===== src/rtl/btn_event_ctrl.sv =====
// btn_event_ctrl: N-button front end for game/menu control.
// Each button goes through a synchroniser, a debounce filter and a rising-edge
// detector; a fixed-priority arbiter (lowest index wins) turns the edges into
// one registered single-cycle press event (one-hot + index).
// Optional feature: define BTN_AUTOREPEAT_EN to enable auto-repeat of the
// most recently pressed button while it stays held and enable stays high.
module btn_event_ctrl #(
    parameter int N_BTN        = 3,
    parameter int SYNC_STAGES  = 2,
    parameter int DB_CYCLES    = 4,
    parameter int REPEAT_DELAY = 10,
    parameter int REPEAT_RATE  = 4,
    localparam int IDX_W       = (N_BTN > 1) ? $clog2(N_BTN) : 1
) (
    input  logic             clk,
    input  logic             reset,
    input  logic             enable,
    input  logic [N_BTN-1:0] btn_in,
    output logic [N_BTN-1:0] held,
    output logic [N_BTN-1:0] press,
    output logic [IDX_W-1:0] press_idx,
    output logic             event_valid,
    output logic             is_repeat
);

    localparam int CNT_W = $clog2(DB_CYCLES + 1);
    // Value the counter holds one cycle before a level change is accepted.
    localparam logic [CNT_W-1:0] CNT_LAST = CNT_W'(DB_CYCLES - 1);

    logic [N_BTN-1:0] sync_q [SYNC_STAGES];
    logic [N_BTN-1:0] sync_s;
    logic [CNT_W-1:0] cnt_q [N_BTN];
    logic [CNT_W-1:0] cnt_d [N_BTN];
    logic [N_BTN-1:0] held_q, held_d;
    logic [N_BTN-1:0] rise_q, rise_d;
    logic             win_found_s;
    logic [IDX_W-1:0] win_idx_s;
    logic             fresh_s;
    logic             rep_due_s;
    logic [IDX_W-1:0] rep_idx_s;
    logic [N_BTN-1:0] press_q, press_d;
    logic [IDX_W-1:0] press_idx_q, press_idx_d;
    logic             event_valid_q, event_valid_d;
    logic             is_repeat_q, is_repeat_d;

    // Synchroniser chain: raw buttons are asynchronous to clk.
    always_ff @(posedge clk or posedge reset) begin
        if (reset) begin
            for (int k = 0; k < SYNC_STAGES; k++) begin
                sync_q[k] <= '0;
            end
        end else begin
            sync_q[0] <= btn_in;
            for (int k = 1; k < SYNC_STAGES; k++) begin
                sync_q[k] <= sync_q[k-1];
            end
        end
    end

    assign sync_s = sync_q[SYNC_STAGES-1];

    // Debounce: a level change is accepted only after DB_CYCLES consecutive disagreeing samples.
    always_comb begin
        held_d = held_q;
        for (int i = 0; i < N_BTN; i++) begin
            cnt_d[i] = '0;
            if (sync_s[i] == held_q[i]) begin
                cnt_d[i] = '0;
            end else if (cnt_q[i] == CNT_LAST) begin
                held_d[i] = ~held_q[i];
                cnt_d[i]  = '0;
            end else begin
                cnt_d[i] = cnt_q[i] + CNT_W'(1);
            end
        end
        rise_d = held_d & ~held_q;
    end

    // Debounce state, debounced levels and the edge flags captured as held updates.
    always_ff @(posedge clk or posedge reset) begin
        if (reset) begin
            for (int i = 0; i < N_BTN; i++) begin
                cnt_q[i] <= '0;
            end
            held_q <= '0;
            rise_q <= '0;
        end else begin
            cnt_q  <= cnt_d;
            held_q <= held_d;
            rise_q <= rise_d;
        end
    end

    // Fixed-priority pick: the lowest-index edge wins; the others are dropped.
    always_comb begin
        win_idx_s = '0;
        for (int i = N_BTN - 1; i >= 0; i--) begin
            win_idx_s = rise_q[i] ? IDX_W'(i) : win_idx_s;
        end
        win_found_s = |rise_q;
    end

    // Edges seen while disabled are discarded rather than deferred.
    assign fresh_s = enable & win_found_s;

`ifdef BTN_AUTOREPEAT_EN
    localparam int REP_MAX = (REPEAT_DELAY > REPEAT_RATE) ? REPEAT_DELAY : REPEAT_RATE;
    localparam int RC_W    = $clog2(REP_MAX + 1);

    logic [RC_W-1:0]  rep_cnt_q, rep_cnt_d;
    logic [RC_W-1:0]  rep_inc_s, rep_limit_s;
    logic             rep_act_q, rep_act_d;
    logic             rep_first_q, rep_first_d;
    logic [IDX_W-1:0] owner_q, owner_d;

    // Repeat scheduling: a fresh press takes ownership; release or disable ends it.
    always_comb begin
        owner_d     = owner_q;
        rep_act_d   = rep_act_q;
        rep_first_d = rep_first_q;
        rep_cnt_d   = rep_cnt_q;
        rep_due_s   = 1'b0;
        rep_inc_s   = rep_cnt_q + RC_W'(1);
        rep_limit_s = rep_first_q ? RC_W'(REPEAT_DELAY) : RC_W'(REPEAT_RATE);
        if (fresh_s) begin
            owner_d     = win_idx_s;
            rep_act_d   = 1'b1;
            rep_first_d = 1'b1;
            rep_cnt_d   = '0;
        end else if (rep_act_q && enable && held_q[owner_q]) begin
            if (rep_inc_s == rep_limit_s) begin
                rep_due_s   = 1'b1;
                rep_first_d = 1'b0;
                rep_cnt_d   = '0;
            end else begin
                rep_cnt_d = rep_inc_s;
            end
        end else begin
            rep_act_d   = 1'b0;
            rep_first_d = 1'b0;
            rep_cnt_d   = '0;
        end
    end

    // Repeat state registers.
    always_ff @(posedge clk or posedge reset) begin
        if (reset) begin
            owner_q     <= '0;
            rep_act_q   <= 1'b0;
            rep_first_q <= 1'b0;
            rep_cnt_q   <= '0;
        end else begin
            owner_q     <= owner_d;
            rep_act_q   <= rep_act_d;
            rep_first_q <= rep_first_d;
            rep_cnt_q   <= rep_cnt_d;
        end
    end

    assign rep_idx_s = owner_q;
`else
    logic unused_rep_s;

    assign rep_due_s    = 1'b0;
    assign rep_idx_s    = '0;
    assign unused_rep_s = ^{REPEAT_DELAY[0], REPEAT_RATE[0]};
`endif

    // Event encoding: a fresh press always beats a repeat due in the same cycle.
    always_comb begin
        press_d       = '0;
        press_idx_d   = '0;
        event_valid_d = 1'b0;
        is_repeat_d   = 1'b0;
        if (fresh_s) begin
            press_d[win_idx_s] = 1'b1;
            press_idx_d        = win_idx_s;
            event_valid_d      = 1'b1;
        end else if (rep_due_s) begin
            press_d[rep_idx_s] = 1'b1;
            press_idx_d        = rep_idx_s;
            event_valid_d      = 1'b1;
            is_repeat_d        = 1'b1;
        end else begin
            press_d = '0;
        end
    end

    // Registered event outputs, each pulse lasting exactly one cycle.
    always_ff @(posedge clk or posedge reset) begin
        if (reset) begin
            press_q       <= '0;
            press_idx_q   <= '0;
            event_valid_q <= 1'b0;
            is_repeat_q   <= 1'b0;
        end else begin
            press_q       <= press_d;
            press_idx_q   <= press_idx_d;
            event_valid_q <= event_valid_d;
            is_repeat_q   <= is_repeat_d;
        end
    end

    assign held        = held_q;
    assign press       = press_q;
    assign press_idx   = press_idx_q;
    assign event_valid = event_valid_q;
    assign is_repeat   = is_repeat_q;

endmodule

===== config.mk =====
export PLATFORM = ihp-sg13g2
export DESIGN_NAME = btn_event_ctrl
export DESIGN_NICKNAME = d
export VERILOG_FILES = /design/src/rtl/btn_event_ctrl.sv
export SDC_FILE = /design/constraint.sdc
export NUM_CORES = 1
export LEC_CHECK = 0
export BUFFER_PORTS_ARGS = -buffer_cell sg13g2_buf_2
export CORE_AREA = 20 20 83 86
export CTS_CLUSTER_SIZE = 5
export DETAILED_ROUTE_END_ITERATION = 8
export DIE_AREA = 0 0 103 106
export PLACE_DENSITY = 0.76
export SYNTH_ARGS = -nofsm -noshare
export SYNTH_HDL_FRONTEND = slang
export SYNTH_SLANG_ARGS = --single-unit

===== constraint.sdc =====
create_clock -name clk -period 1 [get_ports clk]
set_input_delay 0.2 -clock clk [delete_from_list [all_inputs] [get_ports clk]]
set_output_delay 0.2 -clock clk [all_outputs]
set_load 0.05 [all_outputs]

===== ihp-sg13g2_excerpts/config.mk =====
# From ihp-sg13g2/config.mk (excerpt)
# A value set with ?= is a default, which the design's own settings replace.
export DONT_USE_CELLS += \
sg13g2_lgcp_1 \
sg13g2_sighold \
sg13g2_slgcp_1 \
sg13g2_dfrbp_2
export MIN_ROUTING_LAYER    ?= Metal2
export MAX_ROUTING_LAYER    ?= Metal5

===== ihp-sg13g2_excerpts/tech.lef =====
# From ihp-sg13g2/lef/sg13g2_tech.lef (excerpt)
LAYER Metal1
  TYPE ROUTING ;
  DIRECTION HORIZONTAL ;
  PITCH 0.42 ;
  WIDTH 0.16 ;
END Metal1
LAYER Metal2
  TYPE ROUTING ;
  DIRECTION VERTICAL ;
  PITCH 0.48 ;
  WIDTH 0.20 ;
END Metal2
LAYER Metal3
  TYPE ROUTING ;
  DIRECTION HORIZONTAL ;
  PITCH 0.42 ;
  WIDTH 0.20 ;
END Metal3
LAYER Metal4
  TYPE ROUTING ;
  DIRECTION VERTICAL ;
  PITCH 0.48 ;
  WIDTH 0.20 ;
END Metal4
LAYER Metal5
  TYPE ROUTING ;
  DIRECTION HORIZONTAL ;
  PITCH 0.42 ;
  WIDTH 0.20 ;
END Metal5
# From ihp-sg13g2/lef/sg13g2_stdcell.lef (excerpt)
SITE CoreSite
  CLASS CORE ;
  SIZE 0.48 BY 3.78 ;
END CoreSite

===== ihp-sg13g2_excerpts/setRC.tcl =====
# From ihp-sg13g2/setRC.tcl (excerpt)
# Resistance in kohm and capacitance in pF, per um of wire. Final timing uses extracted values instead.
set_layer_rc -layer Metal2 -resistance 2.53519E-03 -capacitance 1.69121E-04
set_layer_rc -layer Metal3 -resistance 1.54329E-03 -capacitance 1.82832E-04
set_layer_rc -layer Metal4 -resistance 6.31424E-04 -capacitance 1.66454E-04
set_layer_rc -layer Metal5 -resistance 6.84051E-04 -capacitance 8.57431E-05
set_wire_rc -signal -resistance 2.07259E-03 -capacitance 1.73072E-04
set_wire_rc -clock -resistance 2.48603E-03 -capacitance 1.44812E-04

===== ihp-sg13g2_excerpts/cells.lib =====
/* Parts of the Liberty data used for synthesis and timing (excerpt, values as in the source).
   Cells: for some kinds of gate, the type with the most instances after synthesis of run 1. Some
   cells of the worst setup path after layout of run 1 are included. Some of that path's arcs have
   their delay table, with only the index points near the path's slews and loads. Further tables are
   examples, with their first few index points only. Everything else is left out. */
/* ihp-sg13g2/lib/sg13g2_stdcell_typ_1p20V_25C.lib */
library (sg13g2_stdcell_typ_1p20V_25C) {
  delay_model : table_lookup;
  capacitive_load_unit (1,pf);
  leakage_power_unit : "1pW";
  time_unit : "1ns";
  voltage_unit : "1V";
  input_threshold_pct_fall : 50;
  input_threshold_pct_rise : 50;
  nom_temperature : 25;
  nom_voltage : 1.2;
  output_threshold_pct_fall : 50;
  output_threshold_pct_rise : 50;
  slew_lower_threshold_pct_fall : 20;
  slew_lower_threshold_pct_rise : 20;
  slew_upper_threshold_pct_fall : 80;
  slew_upper_threshold_pct_rise : 80;
  operating_conditions (sg13g2_stdcell_typ_1p20V_25C) {
    process : 1;
    temperature : 25;
    voltage : 1.2;
  }
  lu_table_template (TIMING_DELAY_7x7ds1) {
    variable_1 : input_net_transition;
    variable_2 : total_output_net_capacitance;
  }
  power_lut_template (passive_POWER_7x1ds1) {
    variable_1 : input_transition_time;
  }
  cell (sg13g2_and2_1) {
    area : 9.072;
    cell_leakage_power : 137.61;
    pin (X) {
      direction : "output";
      function : "(A*B)";
      max_capacitance : 0.3;
    }
    pin (A) {
      direction : "input";
      capacitance : 0.00254256;
    }
    pin (B) {
      direction : "input";
      capacitance : 0.00253612;
    }
  }
  cell (sg13g2_buf_2) {
    area : 9.072;
    pin (X) {
      direction : "output";
      function : "A";
      max_capacitance : 0.6;
      timing () {
        related_pin : "A";
        timing_sense : positive_unate;
        timing_type : combinational;
        cell_rise (TIMING_DELAY_7x7ds1) {
          index_1 ("0.0186, 0.0966, 0.174");
          index_2 ("0.0468, 0.078");
          values ( \
            "0.126202, 0.169967", \
            "0.164723, 0.20844", \
            "0.190429, 0.234213" \
          );
        }
      }
    }
    pin (A) {
      direction : "input";
      capacitance : 0.00261926;
    }
  }
  cell (sg13g2_dfrbpq_1) {
    area : 48.9888;
    cell_leakage_power : 510.516;
    pin (Q) {
      direction : "output";
      function : "IQ";
      max_capacitance : 0.3;
      timing () {
        related_pin : "CLK";
        timing_sense : non_unate;
        timing_type : rising_edge;
        cell_rise (TIMING_DELAY_7x7ds1) {
          index_1 ("0.0186, 0.0966, 0.174");
          index_2 ("0.001, 0.0234");
          values ( \
            "0.156312, 0.221556", \
            "0.193883, 0.259702", \
            "0.219552, 0.28525" \
          );
        }
      }
    }
    pin (CLK) {
      direction : "input";
      capacitance : 0.00276968;
      internal_power () {
        rise_power (passive_POWER_7x1ds1) {
          index_1 ("0.0186, 0.0966");
          values ( \
            "0.0110468, 0.0106605" \
          );
        }
      }
    }
    pin (D) {
      direction : "input";
      capacitance : 0.00141962;
    }
    pin (RESET_B) {
      direction : "input";
      capacitance : 0.00508666;
    }
    ff (IQ,IQN) {
      clear : "RESET_B'";
      clocked_on : "CLK";
      next_state : "D";
    }
  }
  cell (sg13g2_inv_1) {
    area : 5.4432;
    cell_leakage_power : 63.0032;
    pin (Y) {
      direction : "output";
      function : "!(A)";
      max_capacitance : 0.3;
    }
    pin (A) {
      direction : "input";
      capacitance : 0.00286745;
    }
  }
  cell (sg13g2_nor3_1) {
    area : 9.072;
    cell_leakage_power : 95.0841;
    pin (Y) {
      direction : "output";
      function : "!(A+B+C)";
      max_capacitance : 0.3;
    }
    pin (A) {
      direction : "input";
      capacitance : 0.00301098;
    }
    pin (B) {
      direction : "input";
      capacitance : 0.00302226;
    }
    pin (C) {
      direction : "input";
      capacitance : 0.00289876;
    }
  }
  cell (sg13g2_xnor2_1) {
    area : 14.5152;
    cell_leakage_power : 194.767;
    pin (Y) {
      direction : "output";
      function : "!(A^B)";
      max_capacitance : 0.3;
    }
    pin (A) {
      direction : "input";
      capacitance : 0.00562179;
    }
    pin (B) {
      direction : "input";
      capacitance : 0.00508831;
    }
  }
}

# The excerpt's cells in the synthesized netlist of run 1
[synth_cells_by_type] lib_cell="dfrbpq_1" n=25 total_area_um2=1224.7
[synth_cells_by_type] lib_cell="nor3_1" n=7 total_area_um2=63.5
[synth_cells_by_type] lib_cell="inv_1" n=7 total_area_um2=38.1
[synth_cells_by_type] lib_cell="xnor2_1" n=6 total_area_um2=87.1
[synth_cells_by_type] lib_cell="and2_1" n=6 total_area_um2=54.4
[synth_cells_by_type] lib_cell="other types (6)" n=19 total_area_um2=192.3
[synth_cells_by_type] lib_cell="total" n=70 total_area_um2=1660.2

# Slew, load and delay along the final worst setup path of run 1
# Extracted parasitics: loads include the wires, and delays are computed at the effective capacitance, not at the whole load.
[layout_path_start] path_kind="flip-flop to output port" launch_clk_at_ns=0.1995
[layout_path_arcs] lib_cell="dfrbpq_1" arc="CLK->Q" edge_in_out="rise->rise" input_wire_delay_ns=0.0000 input_transition_ns=0.0705 fanout=4 load_cap_pF=0.0197 arc_delay_ns=0.2360 out_arrival_ns=0.4355
[layout_path_arcs] lib_cell="buf_2" arc="A->X" edge_in_out="rise->rise" input_wire_delay_ns=0.0002 input_transition_ns=0.0876 fanout=1 load_cap_pF=0.0523 arc_delay_ns=0.1675 out_arrival_ns=0.6032
[layout_path_end] arrival_ns=0.6039 required_ns=0.8000 setup_slack_ns=0.1961

==> impl_summary.md, run 1 <==
Run status
The flow ran to the end, and the final reports show no timing, DRC or antenna violations.

Timing
The largest clock skew in the final design is 0.00650 ns. The final worst-path cycle share is 0.804. The final number of hold-violating endpoints is 0.

The worst-case headroom to the max-slew limit is 0.929. The final number of setup-violating endpoints is 0. The number of max-fanout violations in the final report came to 0.

Setup repair after global routing left no endpoint under its margin. In the final timing run, aggregate negative setup slack is 0 ns. The minimum period implied by the final worst setup slack is 0.804 ns. The timing-limited maximum frequency is 1.24 GHz. The total count of max-transition violations in the final report is 0. For the pin with the worst max-slew slack, the measured transition is 0.179 ns.

Final layout
The number of standard cells in the final layout excluding fillers is 92. The layout cell share with drive strength beyond 1 is 0.228. The layout-stage area growth over the synthesis result is 11.6%. 0 antenna diodes ended up in the layout. The net count of the finished layout is 97.

For this run, the share of the core covered by cells in the final layout is 0.491. Counting the fill cells in the layout gives 224.

Route
The total wire length after detailed routing is 1910 microns. The DRC violation count after routing is 0. Wire segments on Metal4 add up to 3 microns in the final route. Using the TritonRoute via totals, the vias-per-cell ratio works out to 5.40. The post-route antenna net violation count is 0. The detailed-route via count is 497. Dividing the detail-routed wire length by the instance count gives 20.8 microns.

For this block, wires on Metal2 add up to 963 microns. In the detailed route, the total length drawn on Metal3 is 942 microns. The first TritonRoute pass finished after 4 iterations. In this run, the number of DRC markers left after iteration 0 of detailed routing was 11.

Clocking
In this run, CTS created clock tree buffers numbering 5. Gates resized during post-CTS repair numbered 0. The number of hold-repair buffers added at the cts stage is 0. The master cell of the clock root buffer is sg13g2_buf_2. The later pin in the worst-skew pair is clocked with a latency of 0.20 ns. In this run the deepest clock path goes through 2 buffers. The clock slew seen by the registers of the worst setup and hold paths is 0.07 ns. The CTS tree is done. The maximum level of the CTS H-tree is 2. The number of setup buffers added after CTS is 0. The CTS sink count is 25.

Critical path
The kind of launch point of the worst setup path is a flip-flop. Among cell families on the critical path, the largest total delay comes from flip-flops. The critical path in this run is classified as reg2out. For this design, the slowest cell found on the critical path is sg13g2_dfrbpq_1. Walking the worst path, the cells encountered are buf_2.

The required time reported for the critical path endpoint is 0.80 ns. The largest driver fanout on the critical path is 4. The number of buffers and inverters on the critical path is 1. STA puts the critical path data arrival time at 0.60 ns. STA classifies the critical path endpoint as an output pin. On the worst path, the slowest cell contributes a delay of 0.24 ns.

Die
The floorplan step set the die width to 103 microns. The die outline area is 0.0109 sq mm. The initial utilization of the core area, before any placement, comes to 0.440. The number of placed I/O pins is 16. In this run the core area contains 16 standard-cell rows.

The area of the placeable core is 0.00377 sq mm. For this floorplan the total number of well-tap instances is 0. The die is 106 microns tall.

Global routing
The largest net degree at the start of global routing is 9. The via count of the first global-routing pass is 540. The global-route wire length before repair is 3200 microns. For this run, the total global-route usage over all layers was measured as 0.0297. The number of antenna violations at the first check in global routing was 0. After global routing the overflow that remains totals 0.

Synthesis
The most used flip-flop cell after synthesis is sg13g2_dfrbpq_1. Ranked by total cell area, the synthesized netlist is headed by sg13g2_dfrbpq_1, sg13g2_xnor2_1, sg13g2_nor3_1, sg13g2_and2_1, sg13g2_mux2_1. The warning count from the yosys run is 1. Ranked by instance count, the synthesized netlist is headed by sg13g2_dfrbpq_1, sg13g2_inv_1, sg13g2_nor3_1. The post-synthesis cell count is 70. After synthesis the netlist holds a flip-flop and latch count of 25. A synthesized cell averages 23.7 sq um.

In the post-synthesis netlist, the cell with the most instances is sg13g2_dfrbpq_1. The cell type with the highest aggregate area in the netlist is sg13g2_dfrbpq_1. The cell area that synthesis handed to floorplanning was 0.00166 sq mm. After synthesis, the netlist uses 11 different library cells. Of the post-synthesis cell area, the dominant cell type holds 0.738. Synthesis produced a netlist with a net count of 76. The sequential element share of the synthesized area is 0.738.

Job
The max-capacitance violation count is 0.

Placement
Buffers placed on the I/O ports in this run total 14. The total half-perimeter wirelength after legalization and detailed placement is 1440 microns. The routability-driven placement congestion ratio is 0.503.

The number of placed instances, taps included, is 84.

Power
Summed over all cells, the static leakage comes to 127 nW. Summing internal, switching and leakage power gives 2.40 mW. In this run the power density over the cells is 1300 mW/mm^2. The worst supply voltage drop on vdd is 7.26 mV.

Hold path
The min-delay analysis places its worst path in the category in2reg.
-- placed cells by master, fill, tap and decap left out --
master | synthesis | final
sg13g2_and2_1 | 6 | 6
sg13g2_buf_1 | 3 | 1
sg13g2_buf_2 | 0 | 21
sg13g2_dfrbpq_1 | 25 | 25
sg13g2_inv_1 | 7 | 10
sg13g2_mux2_1 | 3 | 3
sg13g2_nand3b_1 | 3 | 3
sg13g2_nor2_1 | 6 | 6
sg13g2_nor2b_1 | 3 | 3
sg13g2_nor3_1 | 7 | 7
sg13g2_tielo | 1 | 1
sg13g2_xnor2_1 | 6 | 6
-- worst paths after layout --
kind	from	to	slack, ns	depth (start not counted)
setup / recovery	held[0]	held[0]	0.20	1
hold / removal	btn_in[2]	sync_q[5]	0.08	1
setup reg to reg	cnt_q[6]	held[0]	0.35	2
hold reg to reg	sync_q[3]	sync_s[0]	0.20	0
max in group asynchronous	reset	cnt_q[3]	0.46	3
min in group asynchronous	reset	cnt_q[7]	0.34	2
-- logic make-up after synthesis --
group                  Yosys count  share of synthesized area
AND/OR/NAND/NOR                 25                      0.137
buffers and inverters           10                     0.0361
XOR/XNOR                         6                     0.0525
flip-flops                      25                      0.738
other                            1                    0.00437
multiplexers                     3                     0.0328
-- where the power goes --
group / switching (mW) / internal, mW / total (mW)
clock: 0.198 / 0.109 / 0.307
combinational: 0.233 / 0.167 / 0.400
sequential: 0.103 / 1.59 / 1.69
total: 0.533 / 1.87 / 2.40
-- registers in the layout (all words and copies together) (netlist names) --
register and count:
cnt_q 9, held 3, rise_q 3, sync_q 3
sync_s 3, press 2, event_valid 1, press_idx 1
-- through the flow --
stage	worst slack [ns]	hold WS, ns	instance area, sq um
floorplan	0.163	0.184	1660
global placement	0.253	0.184	1790
detailed placement	0.245	0.184	1790
CTS	0.181	0.0721	1850
global route	0.131	0.0490	1850
finish	0.196	0.0762	1850
-- per-layer routing --
layer | part of all wire | global-route usage
Metal2 | 0.50 | 0.0694
Metal3 | 0.49 | 0.0517
Metal4 | 0.0016 | 0
Metal5 | 0 | 0
-- layout make-up --
cell class | instances | area, sq um | share of cell area
multi-input combinational | 34 | 368 | 0.199
clock buffer | 5 | 45.4 | 0.0245
inverter | 7 | 38.1 | 0.0206
timing repair buffer | 17 | 152 | 0.0823
sequential | 25 | 1220 | 0.661
tie | 1 | 7.26 | 0.00392
clock inverter | 3 | 16.3 | 0.00881
Note: power is estimated with default switching activity, not from simulation.
==> run 2, diff against run 1 <==
clock period = 0.8 ns   (was 1 ns; I/O delays follow)
==> run 2 against run 1 <==
First-iteration DRC count increased by 150%. Highest routed layer unchanged. Clock skew about the same. Via count increased by 1.2%. Global-route usage increased by 0.13 points. Power increased by 28%. Worst hold slack got worse by 0.044 ns. Cell area increased by 3.3%. Flip-flop and latch count unchanged. Combinational power increased by 36%.
==> impl_summary.md, run 2 (synthesis gave the netlist of run 1 again) <==
Power
The reported net switching power is 682 uW (was 533 uW). The worst supply voltage drop on vdd is 7.73 mV (was 7.26 mV). The total leakage power was 125 nW (was 127 nW). The part of the power in the clock network is 0.128 (about the same). The net switching fraction of the power was 0.222 (about the same). The internal portion of total power is 2.38 mW (was 1.87 mW).

The overall power is 3.07 mW (was 2.40 mW). The relative contribution of combinational cells to total power is 0.177 (was 0.167). The sequential cell fraction of total power is 0.695 (was 0.705).

The power per standard cell area was 1600 mW/mm^2 (was 1300 mW/mm^2).

Route
The total iterations of the first detailed-routing run was 4 (unchanged). The post-route antenna net violation count is 0 (unchanged). The detailed-route via count is 503 (was 497). The initial DRC count was 27 (was 11). The per-cell via count in the routed design is 5.29 (was 5.40). The DRC violation count after routing is 0 (unchanged). The total wire length after detailed routing is 2040 microns (was 1910 microns). The detailed-route wire length per cell came to 21.5 microns (was 20.8 microns).

Clocking
The CTS tree is done (unchanged). The number of buffers added for setup after CTS was 0 (unchanged). The master cell of the clock root buffer is sg13g2_buf_2 (unchanged). The total CTS buffers is 5 (unchanged). The maximum level of the CTS H-tree is 2 (unchanged). The clock slew seen by the registers of the worst setup and hold paths is 0.07 ns (about the same). The CTS sink count was 25 (unchanged).

The clock insertion delay at the later pin of the skew report was 0.20 ns (about the same). The buffer depth of the longest clock path is 2 (unchanged).

Critical path
The kind of launch point of the worst setup path is a flip-flop (unchanged). The depth of the most critical reg-to-reg path is 2 (unchanged). The largest driver fanout on the critical path was 4 (unchanged). Chain of cells forming the critical path: buf_4 (was buf_2). The reg-to-reg critical path endpoint is held[1] (was held[0]). The slowest cell on the critical path is sg13g2_dfrbpq_2 (was sg13g2_dfrbpq_1).

The required time reported for the critical path endpoint is 0.64 ns (was 0.80 ns). The category of the critical setup timing path was reg2out (unchanged). The largest delay contributor family on the critical path is flip-flops (unchanged). The data arrival time of the critical path came to 0.56 ns (was 0.60 ns). The launch point of the worst reg-to-reg path is cnt_q[3] (was cnt_q[6]). The number of buffers and inverters on the critical path came to 1 (unchanged).

The worst stage delay on the critical path is 0.23 ns (was 0.24 ns). The type of element capturing the critical path is an output pin (unchanged). The register-to-register path setup slack is 0.16 ns (was 0.35 ns).

Final layout
The largest register by flop count is cnt_q (unchanged). Leading cell types in the layout, fill and taps excluded: sg13g2_dfrbpq_1, sg13g2_buf_2, sg13g2_inv_1 (unchanged). The number of standard cells in the final layout excluding fillers is 95 (was 92).

The most common cell after layout, fill and taps aside is sg13g2_dfrbpq_1 (unchanged). The layout-stage area growth over the synthesis result is 15.3% (was 11.6%). The layout cell share with drive strength beyond 1 is 0.253 (was 0.228). The final non-filler cell area was 0.00191 sq mm (was 0.00185 sq mm). The flip-flop count of the largest register after layout is 9 (unchanged). The antenna diode instance count is 0 (unchanged). The net count of the finished layout is 100 (was 97).

Placement
The instance count after placement with tap cells included came to 85 (was 84). The total half-perimeter wirelength after legalization and detailed placement is 1480 microns (was 1440 microns). The routability-driven placement congestion ratio is 0.501 (was 0.503). The count of input and output buffers is 14 (unchanged).

The placed cell area is 0.00180 sq mm (was 0.00179 sq mm). The worst setup timing slack at the placement stage was 0.186 ns (was 0.245 ns).

Timing
Unrepaired setup endpoints after global routing: no (unchanged). The timing-limited maximum frequency is 1.38 GHz. The final number of hold-violating endpoints is 0 (unchanged).

The minimum period implied by the final worst setup slack is 0.723 ns. The final worst-path cycle share is 0.904. The final number of setup-violating endpoints came to 0 (unchanged). The post-layout worst setup margin is 0.0770 ns (was 0.196 ns).

The slew of the pin with the lowest slew margin is 0.135 ns (was 0.179 ns). The worst-case headroom to the max-slew limit is 0.946 (was 0.929). The largest clock skew in the final design is 0.00631 ns (was 0.00650 ns). The total count of max-transition violations in the final report came to 0 (unchanged). The number of max-fanout violations in the final report was 0 (unchanged). The setup TNS after final layout came to 0 ns (unchanged).

Global routing
The overflow left after global routing came to 0 (unchanged). The Metal3 track demand over resource in global routing is 0.0500 (was 0.0517). The number of antenna violations at the first check in global routing is 0 (unchanged).

The Metal2 layer usage reported by global route was 0.0777 (was 0.0694). The largest net degree at the start of global routing is 9 (unchanged). The combined global-route utilization of all metal layers is 0.0309 (was 0.0297). The global-route wire length before repair came to 3370 microns (was 3200 microns). The Metal4 track utilization from global routing was 0 (unchanged).

The via count of the first global-routing pass came to 542 (was 540). The layer carrying the most global-route usage is Metal2 (unchanged).

Die
The number of placed I/O pins came to 16 (unchanged). The total number of tap cells is 0 (unchanged). The initial cell density of the core was 0.440 (unchanged). The die outline area is 0.0109 sq mm (unchanged). The floorplan die height is 106 microns (unchanged). The chip width is 103 microns (unchanged). The number of cell rows is 16 (unchanged). The area of the placeable core came to 0.00377 sq mm (unchanged).

Hold path
The endpoint of the worst hold path is sync_q[4] (was sync_q[5]). The kind of path behind the tightest hold check was in2reg (unchanged). The cell depth of the worst hold path is 1 (unchanged). The worst hold path startpoint was btn_in[1] (was btn_in[2]).

Job
The max-capacitance violation count came to 0 (unchanged).

Run status
Result of the run: complete, no violations (unchanged).
run 2: cell types whose count changed in the layout (fill, tap and decap cells not counted), sizes merged:
| cell | before | now |
|---|---|---|
| buf | 22 | 23 |
| dlygate4sd3 | 0 | 2 |
run 2: worst max path at each step:
stage                  start        to  slack (ns)  cells after the start
floorplan              reset  cnt_q[0]       0.003                      1
global placement       reset  cnt_q[0]        0.21                      3
detailed placement  cnt_q[3]   held[1]        0.19                      2
CTS                  held[1]   held[1]       0.003                      1
global route         held[1]   held[1]        0.01                      1
finish               held[1]   held[1]        0.08                      1
run 2: per-layer routing:
metal	up-vias	wire length (microns)
Metal1	286	-
Metal2	211	1080
Metal3	6	941
Metal4	0	16
Metal5	-	0
run 2: cell type report:
type / count / area, sq um
fillers: 212 / 1860
clock buffers: 5 / 45.4
inverters: 7 / 38.1
multi-input cells: 34 / 368
clock inverters: 3 / 16.3
flip-flops and latches: 25 / 1230
repair buffers: 20 / 209
tie cells: 1 / 7.26
run 2: power by group through the flow:
stage          Combinational, mW  Sequential, mW  Clock, mW
2_1_floorplan              0.246            2.26          0
3_3_place_gp               0.498            2.14          0
3_5_place_dp               0.509            2.15          0
4_1_cts                    0.518            2.11      0.411
5_1_grt                    0.594            2.15      0.469
6_report                   0.544            2.13      0.393
run 2: what timing repair did:
action,4_1_cts,5_1_grt
hold buffers,0,2
endpoints found under the setup margin,0,3
hold endpoints to repair,0,2
gates resized for setup,0,6
run 2: per-stage QoR:
step / hold WS (ns) / util
after floorplan: 0.184 / -
after global placement: 0.184 / 0.476
after detailed placement: 0.184 / 0.476
after CTS: 0.0202 / 0.493
after global routing: 0.00171 / 0.507
final: 0.0324 / 0.507
==> run 3, diff against run 2 <==
--- a/constraint.sdc
+++ b/constraint.sdc
@@ -3,2 +3,2 @@
 set_output_delay 0.16 -clock clk [all_outputs]
-set_load 0.05 [all_outputs]
+set_load 0.005 [all_outputs]
==> run 3 against run 2 <==
Largest power group unchanged. Cell count unchanged. Critical path type unchanged. Setup slack better by 0.019 ns. Cell area is 1.1% lower. First-iteration DRC count grew 11%.
==> impl_summary.md, run 3 (synthesis gave the netlist of run 1 again) <==
Die
The number of placed I/O pins is 16 (unchanged). The area of the placeable core was 0.00377 sq mm (unchanged). The number of cell rows is 16 (unchanged). The initial cell density of the core is 0.440 (unchanged). The die outline area came to 0.0109 sq mm (unchanged). The total number of tap cells came to 0 (unchanged).

The chip width is 103 microns (unchanged). The floorplan die height came to 106 microns (unchanged).

Timing
The post-layout worst setup margin is 0.0964 ns (was 0.0770 ns). The number of max-fanout violations in the final report is 0 (unchanged). The final worst-path cycle share is 0.879 (was 0.904). The final number of hold-violating endpoints was 0 (unchanged). The total count of max-transition violations in the final report came to 0 (unchanged). The slew of the pin with the lowest slew margin was 0.135 ns (about the same). The setup TNS after final layout is 0 ns (unchanged).

The timing-limited maximum frequency is 1.42 GHz (was 1.38 GHz). The final number of setup-violating endpoints was 0 (unchanged). The largest clock skew in the final design is 0.00629 ns (was 0.00631 ns). Unrepaired setup endpoints after global routing: no (unchanged).

The minimum period implied by the final worst setup slack was 0.704 ns (was 0.723 ns). The worst-case headroom to the max-slew limit was 0.946 (unchanged).

Power
The net switching fraction of the power came to 0.185 (was 0.222). The overall power is 2.87 mW (was 3.07 mW). The internal portion of total power is 2.33 mW (was 2.38 mW).

The total leakage power is 126 nW (was 125 nW). The worst supply voltage drop on vdd is 7.13 mV (was 7.73 mV). The relative contribution of combinational cells to total power is 0.126 (was 0.177). The sequential cell fraction of total power is 0.737 (was 0.695). The reported net switching power is 531 uW (was 682 uW). The part of the power in the clock network came to 0.137 (was 0.128).

The power per standard cell area is 1510 mW/mm^2 (was 1600 mW/mm^2).

Critical path
The type of element capturing the critical path is an output pin (unchanged). The register-to-register path setup slack is 0.16 ns (about the same). The reg-to-reg critical path endpoint is held[1] (unchanged).

The largest delay contributor family on the critical path is flip-flops (unchanged). The required time reported for the critical path endpoint is 0.64 ns (about the same). The number of buffers and inverters on the critical path is 1 (unchanged).

The depth of the most critical reg-to-reg path is 2 (unchanged). The kind of launch point of the worst setup path is a flip-flop (unchanged). The worst stage delay on the critical path is 0.24 ns (was 0.23 ns). The launch point of the worst reg-to-reg path is cnt_q[3] (unchanged). The category of the critical setup timing path is reg2out (unchanged). Chain of cells forming the critical path: buf_2 (was buf_4).

The data arrival time of the critical path is 0.54 ns (was 0.56 ns). The largest driver fanout on the critical path was 4 (unchanged). The slowest cell on the critical path is sg13g2_dfrbpq_1 (was sg13g2_dfrbpq_2).

Final layout
The most common cell after layout, fill and taps aside is sg13g2_dfrbpq_1 (unchanged). The net count of the finished layout is 100 (unchanged). The layout-stage area growth over the synthesis result is 14.0% (was 15.3%).

The layout cell share with drive strength beyond 1 was 0.221 (was 0.253). The final core area utilization is 0.501 (was 0.507). The antenna diode instance count is 0 (unchanged). The largest register by flop count is cnt_q (unchanged). The number of standard cells in the final layout excluding fillers is 95 (unchanged).

The flip-flop count of the largest register after layout was 9 (unchanged). Leading cell types in the layout, fill and taps excluded: sg13g2_dfrbpq_1, sg13g2_buf_2, sg13g2_inv_1 (unchanged).

Route
The DRC violation count after routing came to 0 (unchanged). The total wire length after detailed routing was 2040 microns (about the same). The initial DRC count was 30 (was 27). The per-cell via count in the routed design is 5.21 (was 5.29). The post-route antenna net violation count was 0 (unchanged). The detailed-route wire length per cell is 21.5 microns (about the same).

The total iterations of the first detailed-routing run is 4 (unchanged). The detailed-route via count is 495 (was 503).

Hold path
The cell depth of the worst hold path is 1 (unchanged). The endpoint of the worst hold path is sync_q[4] (unchanged). The kind of path behind the tightest hold check is in2reg (unchanged). The worst hold path startpoint is btn_in[1] (unchanged).

Clocking
The clock slew seen by the registers of the worst setup and hold paths is 0.07 ns (about the same). The CTS sink count was 25 (unchanged). The clock insertion delay at the later pin of the skew report is 0.20 ns (about the same). The buffer depth of the longest clock path is 2 (unchanged). The CTS tree is done (unchanged). The total CTS buffers is 5 (unchanged).

The post-cts resize count is 0 (unchanged). The maximum level of the CTS H-tree is 2 (unchanged). The master cell of the clock root buffer is sg13g2_buf_2 (unchanged).

Global routing
The via count of the first global-routing pass is 542 (unchanged). The number of antenna violations at the first check in global routing was 0 (unchanged). The overflow left after global routing came to 0 (unchanged). The combined global-route utilization of all metal layers is 0.0309 (unchanged). The global-route wire length before repair is 3370 microns (unchanged). The largest net degree at the start of global routing is 9 (unchanged).

Placement
The instance count after placement with tap cells included is 85 (unchanged). The routability-driven placement congestion ratio is 0.501 (unchanged). The total half-perimeter wirelength after legalization and detailed placement is 1480 microns (unchanged). The count of input and output buffers is 14 (unchanged). The worst setup timing slack at the placement stage was 0.186 ns (unchanged).

Job
The max-capacitance violation count is 0 (unchanged).

Run status
Result of the run: complete, no violations (unchanged).
[run 3: metal layers]
layer	global-route usage	vias to the layer above	wire [microns]
Metal4	0	0	13
Metal3	0.0500	4	932
Metal1	-	285	-
Metal2	0.0777	206	1090
Metal5	0	-	0
[run 3: timing repair]
action | in CTS | in global routing
setup buffers | 0 | 0
hold endpoints to repair | 0 | 2
hold buffers | 0 | 2
[run 3: cell type report]
| class | count | area [sq um] |
|---|---|---|
| fill | 215 | 1880 |
| sequential | 25 | 1220 |
| multi-input combinational | 34 | 368 |
| timing repair buffer | 20 | 192 |
| clock buffer | 5 | 45.4 |
| inverter | 7 | 38.1 |
| clock inverter | 3 | 16.3 |
| tie | 1 | 7.26 |
[run 3: worst max path at each step]
stage | start | endpoint | depth (start not counted)
4_1_cts | held[1] | held[1] | 1
2_1_floorplan | reset | cnt_q[0] | 1
3_5_place_dp | cnt_q[3] | held[1] | 2
5_1_grt | held[1] | held[1] | 1
6_report | held[1] | held[1] | 1
3_3_place_gp | reset | cnt_q[0] | 3
[run 3: metrics by stage]
step | hold slack, ns | instance area [sq um]
final | 0.0324 | 1890
after CTS | 0.0202 | 1860
after global routing | 0.00178 | 1890
after global placement | 0.184 | 1800
after floorplan | 0.184 | 1660
after detailed placement | 0.184 | 1800
[run 3: power groups by stage]
stage               registers, mW  clock network, mW  logic, mW
floorplan                    2.12                  0      0.236
global placement             2.14                  0      0.346
detailed placement           2.15                  0      0.357
CTS                          2.11              0.411      0.366
global route                 2.13              0.469      0.409
finish                       2.11              0.393      0.360
